File: config.mk
export PLATFORM = ihp-sg13g2
export DESIGN_NAME = tt_bist_harness
export DESIGN_NICKNAME = d
export VERILOG_FILES = /design/src/rtl/tt_bist_pkg.sv /design/src/rtl/tt_lfsr_reg.sv /design/src/rtl/tt_bist_harness.sv
export SDC_FILE = /design/constraint.sdc
export NUM_CORES = 1
export LEC_CHECK = 0
export ABC_AREA = 1
export BUFFER_PORTS_ARGS = -buffer_cell sg13g2_buf_2
export CORE_ASPECT_RATIO = 0.9
export CORE_UTILIZATION = 45
export DETAILED_ROUTE_END_ITERATION = 10
export PLACE_DENSITY = 0.69
export SYNTH_ARGS = -nofsm -noshare
export SYNTH_HDL_FRONTEND = slang
export SYNTH_SLANG_ARGS = --single-unit
export TNS_END_PERCENT = 50
File: constraint.sdc
create_clock -name clk -period 0.95 [get_ports clk]
set_input_delay 0 -clock clk [delete_from_list [all_inputs] [get_ports clk]]
set_output_delay 0 -clock clk [all_outputs]
set_load 0.02 [all_outputs]
File: src/rtl/tt_bist_pkg.sv
// Shared types and the LFSR/MISR step function for the BIST harness.
package tt_bist_pkg;

    // Widest register the step function supports.
    localparam int unsigned MaxWidth = 32;

    typedef enum logic [1:0] {
        StIdle,
        StRun,
        StFlush,
        StDone
    } bist_state_e;

    // Fibonacci shift with parity feedback into bit 0, then XOR in a vector.
    // din = 0 gives the plain LFSR step; din = response gives the MISR step.
    // Callers zero-extend narrower state/taps, so the upper bits do not
    // disturb the parity, and they keep only their low WIDTH bits.
    function automatic logic [MaxWidth-1:0] lfsr_step(input logic [MaxWidth-1:0] state,
                                                      input logic [MaxWidth-1:0] taps,
                                                      input logic [MaxWidth-1:0] din);
        return {state[MaxWidth-2:0], ^(state & taps)} ^ din;
    endfunction

endpackage

File: src/rtl/tt_lfsr_reg.sv
// WIDTH-bit LFSR/MISR register with synchronous load and step enable.
module tt_lfsr_reg
    import tt_bist_pkg::*;
#(
    parameter int unsigned      WIDTH     = 8,
    parameter logic [WIDTH-1:0] TAPS      = 8'hB8,
    parameter logic [WIDTH-1:0] RESET_VAL = '0
) (
    input  logic             clk,
    input  logic             rst_n,
    input  logic             en_i,
    input  logic             load_i,
    input  logic [WIDTH-1:0] load_val_i,
    input  logic [WIDTH-1:0] xor_in_i,
    output logic [WIDTH-1:0] q_o
);

    logic [WIDTH-1:0]    q_q, q_d;
    logic [MaxWidth-1:0] step_full;
    logic                unused_step;

    // Next step value; only the low WIDTH bits are meaningful.
    always_comb begin
        step_full   = lfsr_step(MaxWidth'(q_q), MaxWidth'(TAPS), MaxWidth'(xor_in_i));
        unused_step = ^step_full;
    end

    // Load has priority over stepping.
    always_comb begin
        q_d = q_q;
        if (load_i) begin
            q_d = load_val_i;
        end else if (en_i) begin
            q_d = step_full[WIDTH-1:0];
        end
    end

    // State register.
    always_ff @(posedge clk or negedge rst_n) begin
        if (!rst_n) begin
            q_q <= RESET_VAL;
        end else begin
            q_q <= q_d;
        end
    end

    assign q_o = q_q;

endmodule

File: src/rtl/tt_bist_harness.sv
// BIST harness: LFSR stimulus, MISR response compaction, start/done/pass handshake.
module tt_bist_harness
    import tt_bist_pkg::*;
#(
    parameter int unsigned      WIDTH       = 8,
    parameter logic [WIDTH-1:0] TAPS        = 8'hB8,
    parameter logic [WIDTH-1:0] SEED        = 8'h01,
    parameter int unsigned      NUM_VECTORS = 255,
    parameter int unsigned      LATENCY     = 1,
    parameter logic [WIDTH-1:0] GOLDEN      = 8'h00
) (
    input  logic             clk,
    input  logic             rst_n,
    input  logic             ena,
    input  logic             start,
    input  logic             abort,
    input  logic [WIDTH-1:0] resp_in,
    output logic [WIDTH-1:0] stim_out,
    output logic             stim_valid,
    output logic             busy,
    output logic             done,
    output logic             pass,
    output logic [WIDTH-1:0] signature
);

    localparam int unsigned CntW = $clog2(NUM_VECTORS + 1);
    localparam int unsigned DlyW = (LATENCY > 0) ? LATENCY : 1;

    bist_state_e     state_q, state_d;
    logic [CntW-1:0] cnt_q, cnt_d;
    logic [2:0]      flush_q, flush_d;
    logic [DlyW-1:0] dly_q, dly_d;
    logic [WIDTH-1:0] lfsr_q, misr_q;
    logic            lfsr_en, lfsr_load, misr_en, misr_load;
    logic            resp_valid;

    // A response is due LATENCY cycles after its stimulus was valid.
    always_comb begin
        resp_valid = (LATENCY == 0) ? stim_valid : dly_q[DlyW-1];
    end

    // Next state, counters and register controls. abort beats ena and start.
    always_comb begin
        state_d   = state_q;
        cnt_d     = cnt_q;
        flush_d   = flush_q;
        dly_d     = dly_q;
        lfsr_en   = 1'b0;
        lfsr_load = 1'b0;
        misr_en   = 1'b0;
        misr_load = 1'b0;
        if (abort) begin
            state_d = StIdle;
            // Drop in-flight responses so a held MISR is not touched later.
            dly_d   = '0;
        end else if (ena) begin
            dly_d   = (dly_q << 1) | DlyW'(stim_valid);
            misr_en = resp_valid;
            unique case (state_q)
                StIdle, StDone: begin
                    if (start) begin
                        state_d   = StRun;
                        cnt_d     = '0;
                        dly_d     = '0;
                        lfsr_load = 1'b1;
                        misr_load = 1'b1;
                    end
                end
                StRun: begin
                    lfsr_en = 1'b1;
                    cnt_d   = cnt_q + 1'b1;
                    if (cnt_q == CntW'(NUM_VECTORS - 1)) begin
                        state_d = (LATENCY > 0) ? StFlush : StDone;
                        flush_d = '0;
                    end
                end
                StFlush: begin
                    if (flush_q == 3'(LATENCY - 1)) begin
                        state_d = StDone;
                    end else begin
                        flush_d = flush_q + 1'b1;
                    end
                end
                default: state_d = StIdle;
            endcase
        end
    end

    // FSM, counters and valid delay line.
    always_ff @(posedge clk or negedge rst_n) begin
        if (!rst_n) begin
            state_q <= StIdle;
            cnt_q   <= '0;
            flush_q <= '0;
            dly_q   <= '0;
        end else begin
            state_q <= state_d;
            cnt_q   <= cnt_d;
            flush_q <= flush_d;
            dly_q   <= dly_d;
        end
    end

    tt_lfsr_reg #(
        .WIDTH     (WIDTH),
        .TAPS      (TAPS),
        .RESET_VAL (SEED)
    ) u_stim (
        .clk        (clk),
        .rst_n      (rst_n),
        .en_i       (lfsr_en),
        .load_i     (lfsr_load),
        .load_val_i (SEED),
        .xor_in_i   ('0),
        .q_o        (lfsr_q)
    );

    tt_lfsr_reg #(
        .WIDTH     (WIDTH),
        .TAPS      (TAPS),
        .RESET_VAL ('0)
    ) u_misr (
        .clk        (clk),
        .rst_n      (rst_n),
        .en_i       (misr_en),
        .load_i     (misr_load),
        .load_val_i ('0),
        .xor_in_i   (resp_in),
        .q_o        (misr_q)
    );

    // Outputs decode directly from registered state.
    always_comb begin
        stim_out   = lfsr_q;
        stim_valid = (state_q == StRun);
        busy       = (state_q == StRun) || (state_q == StFlush);
        done       = (state_q == StDone);
        pass       = done && (misr_q == GOLDEN);
        signature  = misr_q;
    end

endmodule

-- Word-level counts from Yosys, hierarchy flattened
Index checks and enable logic that the tools add are counted.
- flip-flop bits (word level): 30
- latch bits: 0
- RAM bits: 0
- memory bits (read-only): 0
- input port bits: 13
- output and inout port bits: 20
- word-level logic and storage cells: 64
- memories: 0
- $add $sub $neg: 2
- $mul: 0
- div/mod/pow operators: 0
- $lt $le $gt $ge: 0
- equality and inequality tests: 10
- shifts and indexed selects: 0
- muxes and demuxes: 28
- bitwise operators: 2
- reduce and logical (&&, ||, !) cells: 16
- operator list (cell ; number):
    XOR reduction 32 bit ; 2
    two-way mux 8 bit ; 5
    one-hot mux 8 bit (2 select lines) ; 1
    two-way mux 1 bit ; 13
    two-way mux 2 bit ; 5
    nonzero test 2 bit ; 5
    adder 8 x 1 -> 8 bit, second input constant ; 1
    == test 8 bit, second input constant ; 1
    zero test 8 bit ; 1
    AND reduction 4 bit ; 2
    bitwise XOR 8 bit ; 1
    two-way mux 3 bit ; 2
    inequality test 3 bit, second input constant ; 2
    one-hot mux 2 bit (3 select lines) ; 1
    one-hot mux 3 bit (2 select lines) ; 1
    AND reduction 5 bit ; 1
    == test 2 bit, second input constant ; 2
    inequality test 2 bit, second input constant ; 2
    adder 3 x 1 -> 3 bit, second input constant ; 1
    zero test 3 bit ; 1
    inequality test 3 x 2 -> 1 bit, second input constant ; 1
    == test 2 x 1 -> 1 bit, second input constant ; 1
    zero test 2 bit ; 1
    inequality test 2 x 1 -> 1 bit, second input constant ; 1
    other kinds (4) ; 4

-- Longest topological paths before layout
Gate-level depths: netlist (run 1).
- depth after elaboration: 6
- mapped depth: 8
- mapped depth without buffers: 8

-- Cells and area by module
A second synthesis (run 1) with hierarchy kept.
- cell total of the unflattened synthesis: 219
- area total of the unflattened synthesis: 3259.9 um2
- by module, submodules not included (module ; instances ; cells each ; area an instance (um2) ; seq. area each (um2)):
    tt_bist_harness ; 1 ; 121 ; 1567.6 ; 685.8
    tt_lfsr_reg at u_stim ; 1 ; 50 ; 868.8 ; 391.9
    tt_lfsr_reg at u_misr ; 1 ; 48 ; 823.4 ; 391.9

-- Worst setup path after synthesis (run 1)
OpenSTA, ideal clock, no wires.
- path type: register to register
- start point: register state_q[1]
- end point: register u_misr.q_q[4], in the netlist u_misr.q_o[4]
- setup time: 0.122 ns
- arrival time: 0.828 ns
- data required time: 0.828 ns
- setup slack: 0.000 ns
- cell stages (with the launch flop): 7
- buffers on the path: 0
- clock period less this slack: 0.950 ns
- cells stage by stage: dfrbpq_1 inv_4 nand2_2 nand2_2 nor3_2 nand2b_2 o21ai_1
- longest elaborated chain between the ends: 6
- elaborated cells between the ends (all ways): 8
- classes of those cells: 1 x eq/ne; 4 x mux; 3 x reduce/logical
- RTL lines (element ; line ; source):
    start: declaration ; tt_bist_harness.sv:29 ; bist_state_e state_q, state_d;
    start signal: assignment ; tt_bist_harness.sv:92 ; state_q <= StIdle;
    start signal: assignment ; tt_bist_harness.sv:97 ; state_q <= state_d;
    == test 2 bit / zero test 2 bit (equally long branches) ; tt_bist_harness.sv:59 ; unique case (state_q)
    OR reduction 2 bit (*) ; tt_bist_harness.sv:59 ;
    two-way mux 1 bit (*) ; tt_bist_harness.sv:59 ;
    two-way mux 1 bit (*) ; tt_bist_harness.sv:56 ; end else if (ena) begin
    two-way mux 1 bit (*) ; tt_bist_harness.sv:52 ; if (abort) begin
    two-way mux 8 bit / nonzero test 2 bit (equally long branches) ; - ;
    end signal: assignment ; tt_lfsr_reg.sv:43 ; q_q <= q_d;
    end: declaration ; tt_lfsr_reg.sv:18 ; logic [WIDTH-1:0] q_q, q_d;
Mark *: on every way between the ends. The rest lies on a longest branch, timed or not.
A chain may end at the register's enable or synchronous reset.

-- Worst setup path after layout (run 1)
- start point: register state_q[1]
- end point: register cnt_q[6]
- longest elaborated chain between the ends: 4
- elaborated cells between the ends (all ways): 8
- classes of those cells: 3 x eq/ne; 1 x mux; 4 x reduce/logical
- RTL lines (element ; line ; source):
    == test 2 bit / zero test 2 bit (equally long branches) ; tt_bist_harness.sv:59 ;
    OR reduction 2 bit ; tt_bist_harness.sv:59 ;
    inequality test 2 bit (no source line) / nonzero test 2 bit (equally long branches) ; - ;
    AND reduction 4 bit (no source line) ; - ;
    end signal: assignment ; tt_bist_harness.sv:98 ; cnt_q <= cnt_d;
    end: declaration ; tt_bist_harness.sv:30 ; logic [CntW-1:0] cnt_q, cnt_d;
Several ways; a longest one is shown, not always the timed one.

==> flow_summary.json, run 1 <==
{
  "crit_slowest_cell": "dfrbpq_2",
  "clock_path_buffers": 2,
  "fin_nets": 283,
  "finalClockSkew_ns": 0.00493,
  "dpl.hpwl_mm": 3.85,
  "rsz0062_at_grt": "yes",
  "yosys.area_share.simple_pct": 27.8,
  "post_drt_wl_per_cell_um": 19.6,
  "ys_types": 26,
  "cts-buffers-inserted": 9,
  "wirelength_metal2_mm": 2.92,
  "syn-instance-count": 190,
  "stdcell_area_um2": 3740,
  "critPathRequiredTime_ns": 1.06,
  "vias": 1417,
  "finalPower_mw": 3.25,
  "synthFlopType": "dfrbpq_1",
  "yosys_warnings": 1,
  "coreArea_um2": 6000,
  "max-cap-violations": 0,
  "syn_area_per_cell_um2": 15.1,
  "track_usage_pct": 5.80,
  "crit_path_start_kind": "flip-flop",
  "period_minus_slack_ns": 0.923,
  "wl_metal3_mm": 2.33,
  "path_buf_inv": 2,
  "synth_xor_area_share_pct": 7.58,
  "fmax_mhz": 1080,
  "tapCellCount": 0,
  "wl_metal4_um": 48,
  "antenna_found_initial": 0,
  "initial_core_util_pct": 47.9,
  "viasPerCell": 5.25,
  "syn_nets": 203,
  "io_pins": 33,
  "clk_pin_slew_worst_paths_ns": 0.04,
  "ant_nets": 0,
  "hold_path_class": "input pin to flip-flop",
  "p_per_area_nw_per_um2": 868,
  "final_cell_mix": "39 x nand2_1, 35 x buf_2, 28 x dfrbpq_1",
  "vdd.ir_drop.worst_uv": 8680,
  "final_common_cell": "nand2_1",
  "regArea_um2": 1470,
  "multi_input_area_um2": 1280,
  "status": "completed",
  "die_x_um": 119,
  "drv_fanout": 0,
  "cts_htree_levels": 3,
  "syn_area_um2": 2870,
  "area_growth_pct": 30.1,
  "cp_data_arrival_time_ns": 1.03,
  "synth-seq-cells": 30,
  "synth_compound_area_share_pct": 7.45,
  "n_antenna_cell": 0,
  "rows": 19,
  "setup.worst_path.end_class": "flip-flop",
  "crit_path_cell_trace": "inv_4 > nand2_2 > nand2_2 > nand3_1 > buf_4 > nor2_2 > and2_1 > nor2_2 > nor2b_1",
  "dieArea_um2": 13200,
  "firstDrtPassIters": 4,
  "portBuffers": 32,
  "grt.overflow.total": 0,
  "gp_congestion": 0.473,
  "die_h_um": 111,
  "muxShareOfSynthArea_pct": 0,
  "fillers": 331,
  "placed_area_um2": 3290,
  "cpPeakStageDelay_ns": 0.20,
  "ys_seq_area_share_pct": 51.2,
  "relSlewSlack_pct": 91.3,
  "setup_viol": 0,
  "dr.first_iter.drc_count": 59,
  "grt_max_degree": 9,
  "hold_viol": 0,
  "leakagePower_nw": 160,
  "cp_top_family": "simple AND/OR/NAND/NOR gates",
  "drc_errors": 0,
  "root_buffer": "buf_4",
  "drive_above_1_share_pct": 28.1,
  "cts_tree": "done",
  "cp_max_fo": 7,
  "worstSetupPathType": "flip-flop to flip-flop",
  "grt_pass1_vias": 1418,
  "post-route-period-util_pct": 97.2,
  "clock_sinks": 30,
  "insertion_delay_ns": 0.23,
  "finalWirelength_mm": 5.30,
  "synth_comb_area_leader": "simple AND/OR/NAND/NOR gates",
  "tightest_slew_ns": 0.218,
  "grt_pass1_wl_mm": 8.24,
  "drv_slew": 0
}
## synth_stat cells, types with 2 or more instances
cell      number  area, µm²
a21oi_1        4       36.3
inv_1         21        114
inv_2          2       14.5
dfrbpq_1      30       1470
nand4_1        2       21.8
xor2_1        10        145
nor2b_1        2       18.1
xnor2_1        5       72.6
nand3_1       11       99.8
nand2_1       45        327
o21ai_1       17        154
nand2_2        5       54.4
nor2_1        16        116
nor2_2         4       43.5
nor3_1         5       45.4
## routing by layer
metal | vias to the layer above | global-route usage, % | share of wire (%)
Metal3 | 13 | 9.30 | 44
Metal1 | 786 | - | -
Metal2 | 618 | 14.5 | 55
Metal5 | - | 0 | 0
Metal4 | 0 | 0 | 0.91
## final cells by class
cell class	count	share of cell area, %
sequential	30	39.4
multi-input combinational	134	34.3
timing repair buffer	70	18.3
inverter	25	4.22
clock buffer	9	3.50
clock inverter	2	0.291
## state kept, by name, indices dropped and copies added, names as in the netlist
signal      cells
dly_q           1
cnt_q           8
u_stim.q_o      8
flush_q         3
state_q         2
u_misr.q_o      8
## worst paths after layout
path                                  to  slack, ns        from  depth (start not counted)
max                             cnt_q[6]       0.03  state_q[1]                          9
min                           state_q[1]       0.01       abort                          4
max reg2reg                     cnt_q[6]       0.03  state_q[1]                          9
min reg2reg                     cnt_q[6]       0.30    cnt_q[6]                          2
max in group asynchronous  u_stim.q_o[5]       0.29       rst_n                          3
min in group asynchronous       cnt_q[0]       0.37       rst_n                          2
## worst register-to-register path: stages (launching register included)
cell,delay [ns]
dfrbpq_2,0.20
inv_4,0.03
nand2_2,0.07
nand2_2,0.05
nand3_1,0.07
buf_4,0.10
nor2_2,0.09
and2_1,0.12
nor2_2,0.03
nor2b_1,0.04
## where the power goes
part	internal (mW)	total [mW]	switching [mW]
logic	0.256	0.568	0.312
clock network	0.351	0.646	0.295
registers	1.94	2.03	0.0874
## logic make-up after synthesis
| logic type | count (synthesis) |
|---|---|
| AO/OA/AOI/OAI | 23 |
| flip-flops | 30 |
| buffers and inverters | 26 |
| XOR/XNOR | 15 |
| AND/OR/NAND/NOR | 96 |
## metrics by stage
step                      setup slack [ns]  util (%)  std cells  hold slack (ns)  setup TNS, ns
after CTS                           0.0101      59.6        260          0.00487              0
after floorplan                  0.0000732         -        190           0.0970              0
final                               0.0267      62.3        270           0.0138              0
after detailed placement           0.00107      54.8        239            0.222              0
after global placement             0.00692      54.8        239            0.215              0
after global routing               -0.0691      62.3        270          0.00158         -0.796
## repair_timing
| item | 4_1_cts | 5_1_grt |
|---|---|---|
| resized for setup | 2 | 17 |
| hold buffers | 8 | 1 |
| pin swaps | 0 | 6 |
| hold endpoints to repair | 8 | 2 |
| setup endpoints to repair | 5 | 27 |
| setup buffers | 2 | 9 |
(Power assumes the default switching activity.)
==> run 2: changes to the inputs <==
--- a/config.mk
+++ b/config.mk
@@ -5,12 +5,12 @@
 export SDC_FILE = /design/constraint.sdc
 export NUM_CORES = 1
 export LEC_CHECK = 0
-export ABC_AREA = 1
 export BUFFER_PORTS_ARGS = -buffer_cell sg13g2_buf_2
 export CORE_ASPECT_RATIO = 0.9
 export CORE_UTILIZATION = 45
 export DETAILED_ROUTE_END_ITERATION = 10
 export PLACE_DENSITY = 0.69
+export SLEW_MARGIN = 30
 export SYNTH_ARGS = -nofsm -noshare
 export SYNTH_HDL_FRONTEND = slang
 export SYNTH_SLANG_ARGS = --single-unit
==> flow_summary.json, run 2 <==
{
  "status": "finished with violations",
  "violations": "negative setup slack",
  "rsz0062_at_grt": "yes",
  "track_usage_pct": 6.49,
  "antenna_found_initial": 0,
  "gp_congestion": 0.488,
  "hold_path_class": "input pin to flip-flop",
  "startpoint": "cnt_q[1]",
  "dr.first_iter.drc_count": 71,
  "setup.worst_path.end_class": "flip-flop",
  "worstSetupPathType": "flip-flop to flip-flop",
  "leakagePower_nw": 166,
  "drc_errors": 0,
  "tapCellCount": 0,
  "cts_htree_levels": 3,
  "post-route-period-util_pct": 101,
  "final_cell_mix": "36 x buf_2, 34 x o21ai_1, 26 x dfrbpq_1",
  "cts_tree": "done",
  "syn_area_um2": 2910,
  "fillers": 304,
  "synthTopCellsByCount": "34 x o21ai_1, 30 x dfrbpq_1, 13 x nand2_1",
  "cpPeakStageDelay_ns": 0.20,
  "yosysTopAreaCell": "dfrbpq_1",
  "finalClockSkew_ns": 0.00718,
  "setup_viol": 2,
  "syn-instance-count": 174,
  "portBuffers": 32,
  "crit_slowest_cell": "dfrbpq_2",
  "clk_pin_slew_worst_paths_ns": 0.04,
  "vias": 1524,
  "die_x_um": 120,
  "p_per_area_nw_per_um2": 796,
  "tightest_slew_ns": 0.253,
  "cts-buffers-inserted": 9,
  "grt_max_degree": 9,
  "ys_seq_area_share_pct": 50.5,
  "critPathRequiredTime_ns": 1.05,
  "coreArea_um2": 6070,
  "grt_pass1_wl_mm": 9.55,
  "initial_core_util_pct": 48.0,
  "synth_most_common_cell": "o21ai_1",
  "timing.rr.start": "cnt_q[1]",
  "syn_area_per_cell_um2": 16.7,
  "drive_above_1_share_pct": 31.0,
  "hold_viol": 0,
  "finalWirelength_mm": 6.09,
  "insertion_delay_ns": 0.22,
  "drv_fanout": 0,
  "max-cap-violations": 0,
  "dpl.hpwl_mm": 4.52,
  "syn_nets": 187,
  "clock_sinks": 30,
  "relSlewSlack_pct": 89.9,
  "r2r_cells": 5,
  "fin_nets": 263,
  "dieArea_um2": 13300,
  "viasPerCell": 5.98,
  "crit_path_cell_trace": "and3_1 > nand4_1 > buf_2 > nor3_2 > mux2_1",
  "synthFlopType": "dfrbpq_1",
  "crit_path_start_kind": "flip-flop",
  "synth-seq-cells": 30,
  "die_h_um": 111,
  "area_growth_pct": 32.3,
  "drv_slew": 0,
  "firstDrtPassIters": 4,
  "io_pins": 33,
  "setup_tns_ns": -0.0158,
  "yosys_warnings": 1,
  "rows": 19,
  "rrSetupSlack_ns": -0.01,
  "grt_pass1_vias": 1563,
  "grt.overflow.total": 0,
  "synth_top_area_share_pct": 50.5,
  "synthTopCellsByArea": "dfrbpq_1 50%, o21ai_1 11%, xnor2_1 6.0%, nand2_1 3.2%, nor2_1 2.7%",
  "cp_data_arrival_time_ns": 1.06,
  "n_antenna_cell": 0,
  "r2r-end": "cnt_q[7]",
  "root_buffer": "buf_4",
  "cp_max_fo": 4,
  "finalPower_mw": 3.07,
  "final_common_cell": "buf_2",
  "ant_nets": 0,
  "period_minus_slack_ns": 0.961,
  "cp-endpoint": "cnt_q[7]",
  "worst_slack_ns": -0.0107,
  "ys_types": 27,
  "fmax_mhz": 1040,
  "clock_path_buffers": 2,
  "vdd.ir_drop.worst_uv": 9030,
  "post_drt_wl_per_cell_um": 23.9
}
-- run 2: cell types whose count changed after synthesis, sizes merged, moves of 4 or more --
cell	delta
a21oi	+4
inv	-13
mux2	+4
nand2	-37
nand3	-8
nor2	-9
nor2b	+5
nor4	+5
o21ai	+17
xnor2	+7
xor2	-7
-- run 2: how the worst min path moves through the flow --
stage | start | endpoint | slack, ns | cells past startpoint
detailed placement | resp_in[7] | u_misr.q_o[7] | 0.21 | 3
finish | resp_in[3] | u_misr.q_o[3] | 0.009 | 3
floorplan | abort | state_q[0] | 0.06 | 1
global placement | resp_in[2] | u_misr.q_o[2] | 0.21 | 3
CTS | resp_in[3] | u_misr.q_o[3] | 0.004 | 3
global route | resp_in[3] | u_misr.q_o[3] | 0.001 | 3
-- run 2: metrics by stage --
step	setup WS (ns)	cells	utilization [%]	hold WS (ns)	cell area, µm²
after global placement	0.0295	230	55.4	0.215	3360
after detailed placement	-0.0281	230	55.4	0.212	3360
after floorplan	0.00394	174	-	0.0557	2920
after CTS	-0.00226	254	60.4	0.00409	3670
after global routing	-0.0787	255	63.5	0.00119	3850
final	-0.0107	255	63.5	0.00885	3850
-- run 2: worst max-delay path, delay by kind of cell (launching register included) --
kind                   cells  cell delay, ns
flip-flops                 1            0.20
buffers and inverters      1            0.13
AND/OR/NAND/NOR            3            0.34
multiplexers               1            0.18
-- run 2: routing by layer --
| metal | share of wire, % | vias to the layer above | GRT usage [%] | wire length [µm] |
|---|---|---|---|---|
| Metal2 | 53 | 694 | 16.0 | 3250 |
| Metal5 | 0 | - | 0 | 0 |
| Metal3 | 43 | 44 | 10.3 | 2600 |
| Metal1 | - | 786 | - | - |
| Metal4 | 4.1 | 0 | 0.282 | 250 |
-- run 2: power breakdown --
group          total, mW  switching (mW)  internal (mW)
clock              0.733           0.322          0.411
combinational      0.450           0.223          0.227
sequential          1.89          0.0569           1.83
total               3.07           0.602           2.47
-- run 2: kinds of logic (layout without fill, tap and decap cells) --
| family | after synthesis | count (layout) | synth area share, % |
|---|---|---|---|
| XOR/XNOR | 15 | 15 | 7.48 |
| AND/OR/NAND/NOR | 62 | 62 | 19.7 |
| multiplexers | 4 | 4 | 2.49 |
| AO/OA/AOI/OAI | 47 | 47 | 15.3 |
| flip-flops | 30 | 30 | 50.5 |
| buffers and inverters | 16 | 97 | 4.61 |
-- run 2: layout make-up --
class	count	area [µm²]	share of cell area, %
Clock buffer	14	167	4.33
Multi-Input combinational cell	128	1400	36.4
Inverter	12	70.8	1.84
Timing Repair Buffer	69	726	18.8
Clock inverter	2	10.9	0.282
Sequential cell	30	1480	38.3
-- run 2: timing repair --
item | CTS | global route
hold endpoints to repair | 6 | 0
resized for setup | 1 | 33
hold buffers | 6 | 0
pin swaps | 1 | 9
setup buffers | 2 | 1
setup endpoints to repair | 7 | 29
==> run 3: changes to the inputs <==
--- a/config.mk
+++ b/config.mk
@@ -9,7 +9,7 @@
 export CORE_ASPECT_RATIO = 0.9
 export CORE_UTILIZATION = 45
 export DETAILED_ROUTE_END_ITERATION = 10
-export PLACE_DENSITY = 0.69
+export PLACE_DENSITY = 0.71
 export SLEW_MARGIN = 30
 export SYNTH_ARGS = -nofsm -noshare
 export SYNTH_HDL_FRONTEND = slang
==> constraint.sdc (replaced) <==
create_clock -name clk -period 0.85 [get_ports clk]
set_input_delay 0 -clock clk [delete_from_list [all_inputs] [get_ports clk]]
set_output_delay 0 -clock clk [all_outputs]
set_load 0.02 [all_outputs]
==> flow_summary.json, run 3 (synthesis results as in run 2) <==
{
  "wirelength_metal2_mm": 3.42,
  "critPathRequiredTime_ns": 0.95,
  "hold_viol": 0,
  "insertion_delay_ns": 0.22,
  "relSlewSlack_pct": 90.7,
  "dpl.hpwl_mm": 4.49,
  "final_common_cell": "buf_2",
  "cp_max_fo": 5,
  "max-cap-violations": 0,
  "portBuffers": 32,
  "crit_slowest_cell": "dfrbpq_2",
  "viasPerCell": 5.92,
  "die_h_um": 111,
  "worst_slack_ns": -0.100,
  "clock_sinks": 30,
  "track_usage_pct": 6.84,
  "status": "finished with violations",
  "initial_core_util_pct": 48.0,
  "fmax_mhz": 1050,
  "antenna_found_initial": 0,
  "gp_congestion": 0.471,
  "cp_data_arrival_time_ns": 1.05,
  "cpPeakStageDelay_ns": 0.22,
  "vdd.ir_drop.worst_uv": 5480,
  "wl_metal3_mm": 2.51,
  "dp_slack_ns": -0.127,
  "rsz0062_at_grt": "yes",
  "finalWirelength_mm": 6.24,
  "root_buffer": "buf_4",
  "worstSetupPathType": "flip-flop to flip-flop",
  "tightest_slew_ns": 0.233,
  "area_growth_pct": 41.6,
  "rows": 19,
  "cts_htree_levels": 3,
  "crit_path_start_kind": "flip-flop",
  "path_buf_inv": 1,
  "clock_path_buffers": 2,
  "n_antenna_cell": 0,
  "cts_tree": "done",
  "dr.first_iter.drc_count": 101,
  "setup.worst_path.end_class": "flip-flop",
  "firstDrtPassIters": 4,
  "dieArea_um2": 13300,
  "stdcell_area_um2": 4120,
  "finalPower_mw": 3.44,
  "cts-buffers-inserted": 9,
  "grt.overflow.total": 0,
  "io_pins": 33,
  "grt_pass1_wl_mm": 10.2,
  "grt_max_degree": 9,
  "ant_nets": 0,
  "drc_errors": 0,
  "die_x_um": 120,
  "tapCellCount": 0,
  "fillers": 274,
  "leakagePower_nw": 157,
  "crit_path_cell_trace": "nor2b_1 > a21oi_2 > buf_2 > nor3_1 > mux2_1",
  "violations": "negative setup slack",
  "setup_viol": 30,
  "wl_metal4_um": 315,
  "fin_nets": 283,
  "clk_pin_slew_worst_paths_ns": 0.04,
  "drv_fanout": 0,
  "post_drt_wl_per_cell_um": 22.7,
  "hold_path_class": "input pin to asynchronous set/reset pin",
  "placed_area_um2": 3470,
  "p_per_area_nw_per_um2": 835,
  "drive_above_1_share_pct": 34.5,
  "finalClockSkew_ns": 0.0114,
  "drv_slew": 0,
  "cp_top_family": "simple AND/OR/NAND/NOR gates",
  "final_cell_mix": "43 x buf_2, 34 x o21ai_1, 33 x buf_1",
  "period_minus_slack_ns": 0.950,
  "vias": 1628,
  "grt_pass1_vias": 1666,
  "coreArea_um2": 6070,
  "post-route-period-util_pct": 112
}
## run 3: metrics by stage
stage / util [%] / hold WS, ns / std cells / TNS, ns
finish: 68.0 / 0.0194 / 275 / -1.44
global route: 68.0 / 0.0157 / 275 / -3.67
CTS: 65.9 / 0.0195 / 275 / -1.37
detailed placement: 57.2 / 0.214 / 242 / -1.23
global placement: 57.2 / 0.206 / 242 / -0.539
floorplan: - / 0.0557 / 174 / -0.373
## run 3: worst reg2reg max path, stage by stage, from the launching register on
cell	delay, ns
dfrbpq_2	0.22
nor2b_1	0.12
a21oi_2	0.05
buf_2	0.11
nor3_1	0.15
mux2_1	0.19
## run 3: path summary, 6_finish.rpt
kind / startpoint / end / slack [ns] / depth (start not counted)
hold reg to reg: u_stim.q_o[0] / u_stim.q_o[1] / 0.29 / 1
max in group asynchronous: rst_n / u_misr.q_o[0] / 0.52 / 2
min in group clk: abort / state_q[0] / 0.05 / 3
setup reg to reg: state_q[1] / cnt_q[2] / -0.10 / 5
hold / removal: rst_n / u_misr.q_o[5] / 0.02 / 1
setup / recovery: state_q[1] / cnt_q[2] / -0.10 / 5
## run 3: layout make-up
class                      count  area (µm²)  share of cell area [%]
timing repair buffer          89         967                    23.4
inverter                      12        83.5                    2.02
sequential                    30        1480                    35.9
multi-input combinational    128        1420                    34.3
clock buffer                  14         167                    4.05
clock inverter                 2        10.9                   0.264
## run 3: routing by layer
| metal | GRT usage [%] | vias up | share of wire (%) |
|---|---|---|---|
| Metal5 | 0 | - | 0 |
| Metal4 | 0.0352 | 0 | 5.0 |
| Metal3 | 10.8 | 65 | 40 |
| Metal2 | 17.3 | 731 | 55 |
| Metal1 | - | 832 | - |
## run 3: repair_timing
item                                   CTS  global route
gates resized for setup                 26            24
hold buffers                             7             0
setup buffers                           11             0
cloned                                   0             0
endpoints found under the hold margin    7             0
pin swaps                               18            10
setup endpoints to repair               33            32
## run 3: power by group
part           switching [mW]  total, mW  internal (mW)
Sequential             0.0607       2.11           2.05
Clock                   0.367      0.827          0.460
Combinational           0.260      0.509          0.249
Total                   0.688       3.44           2.76
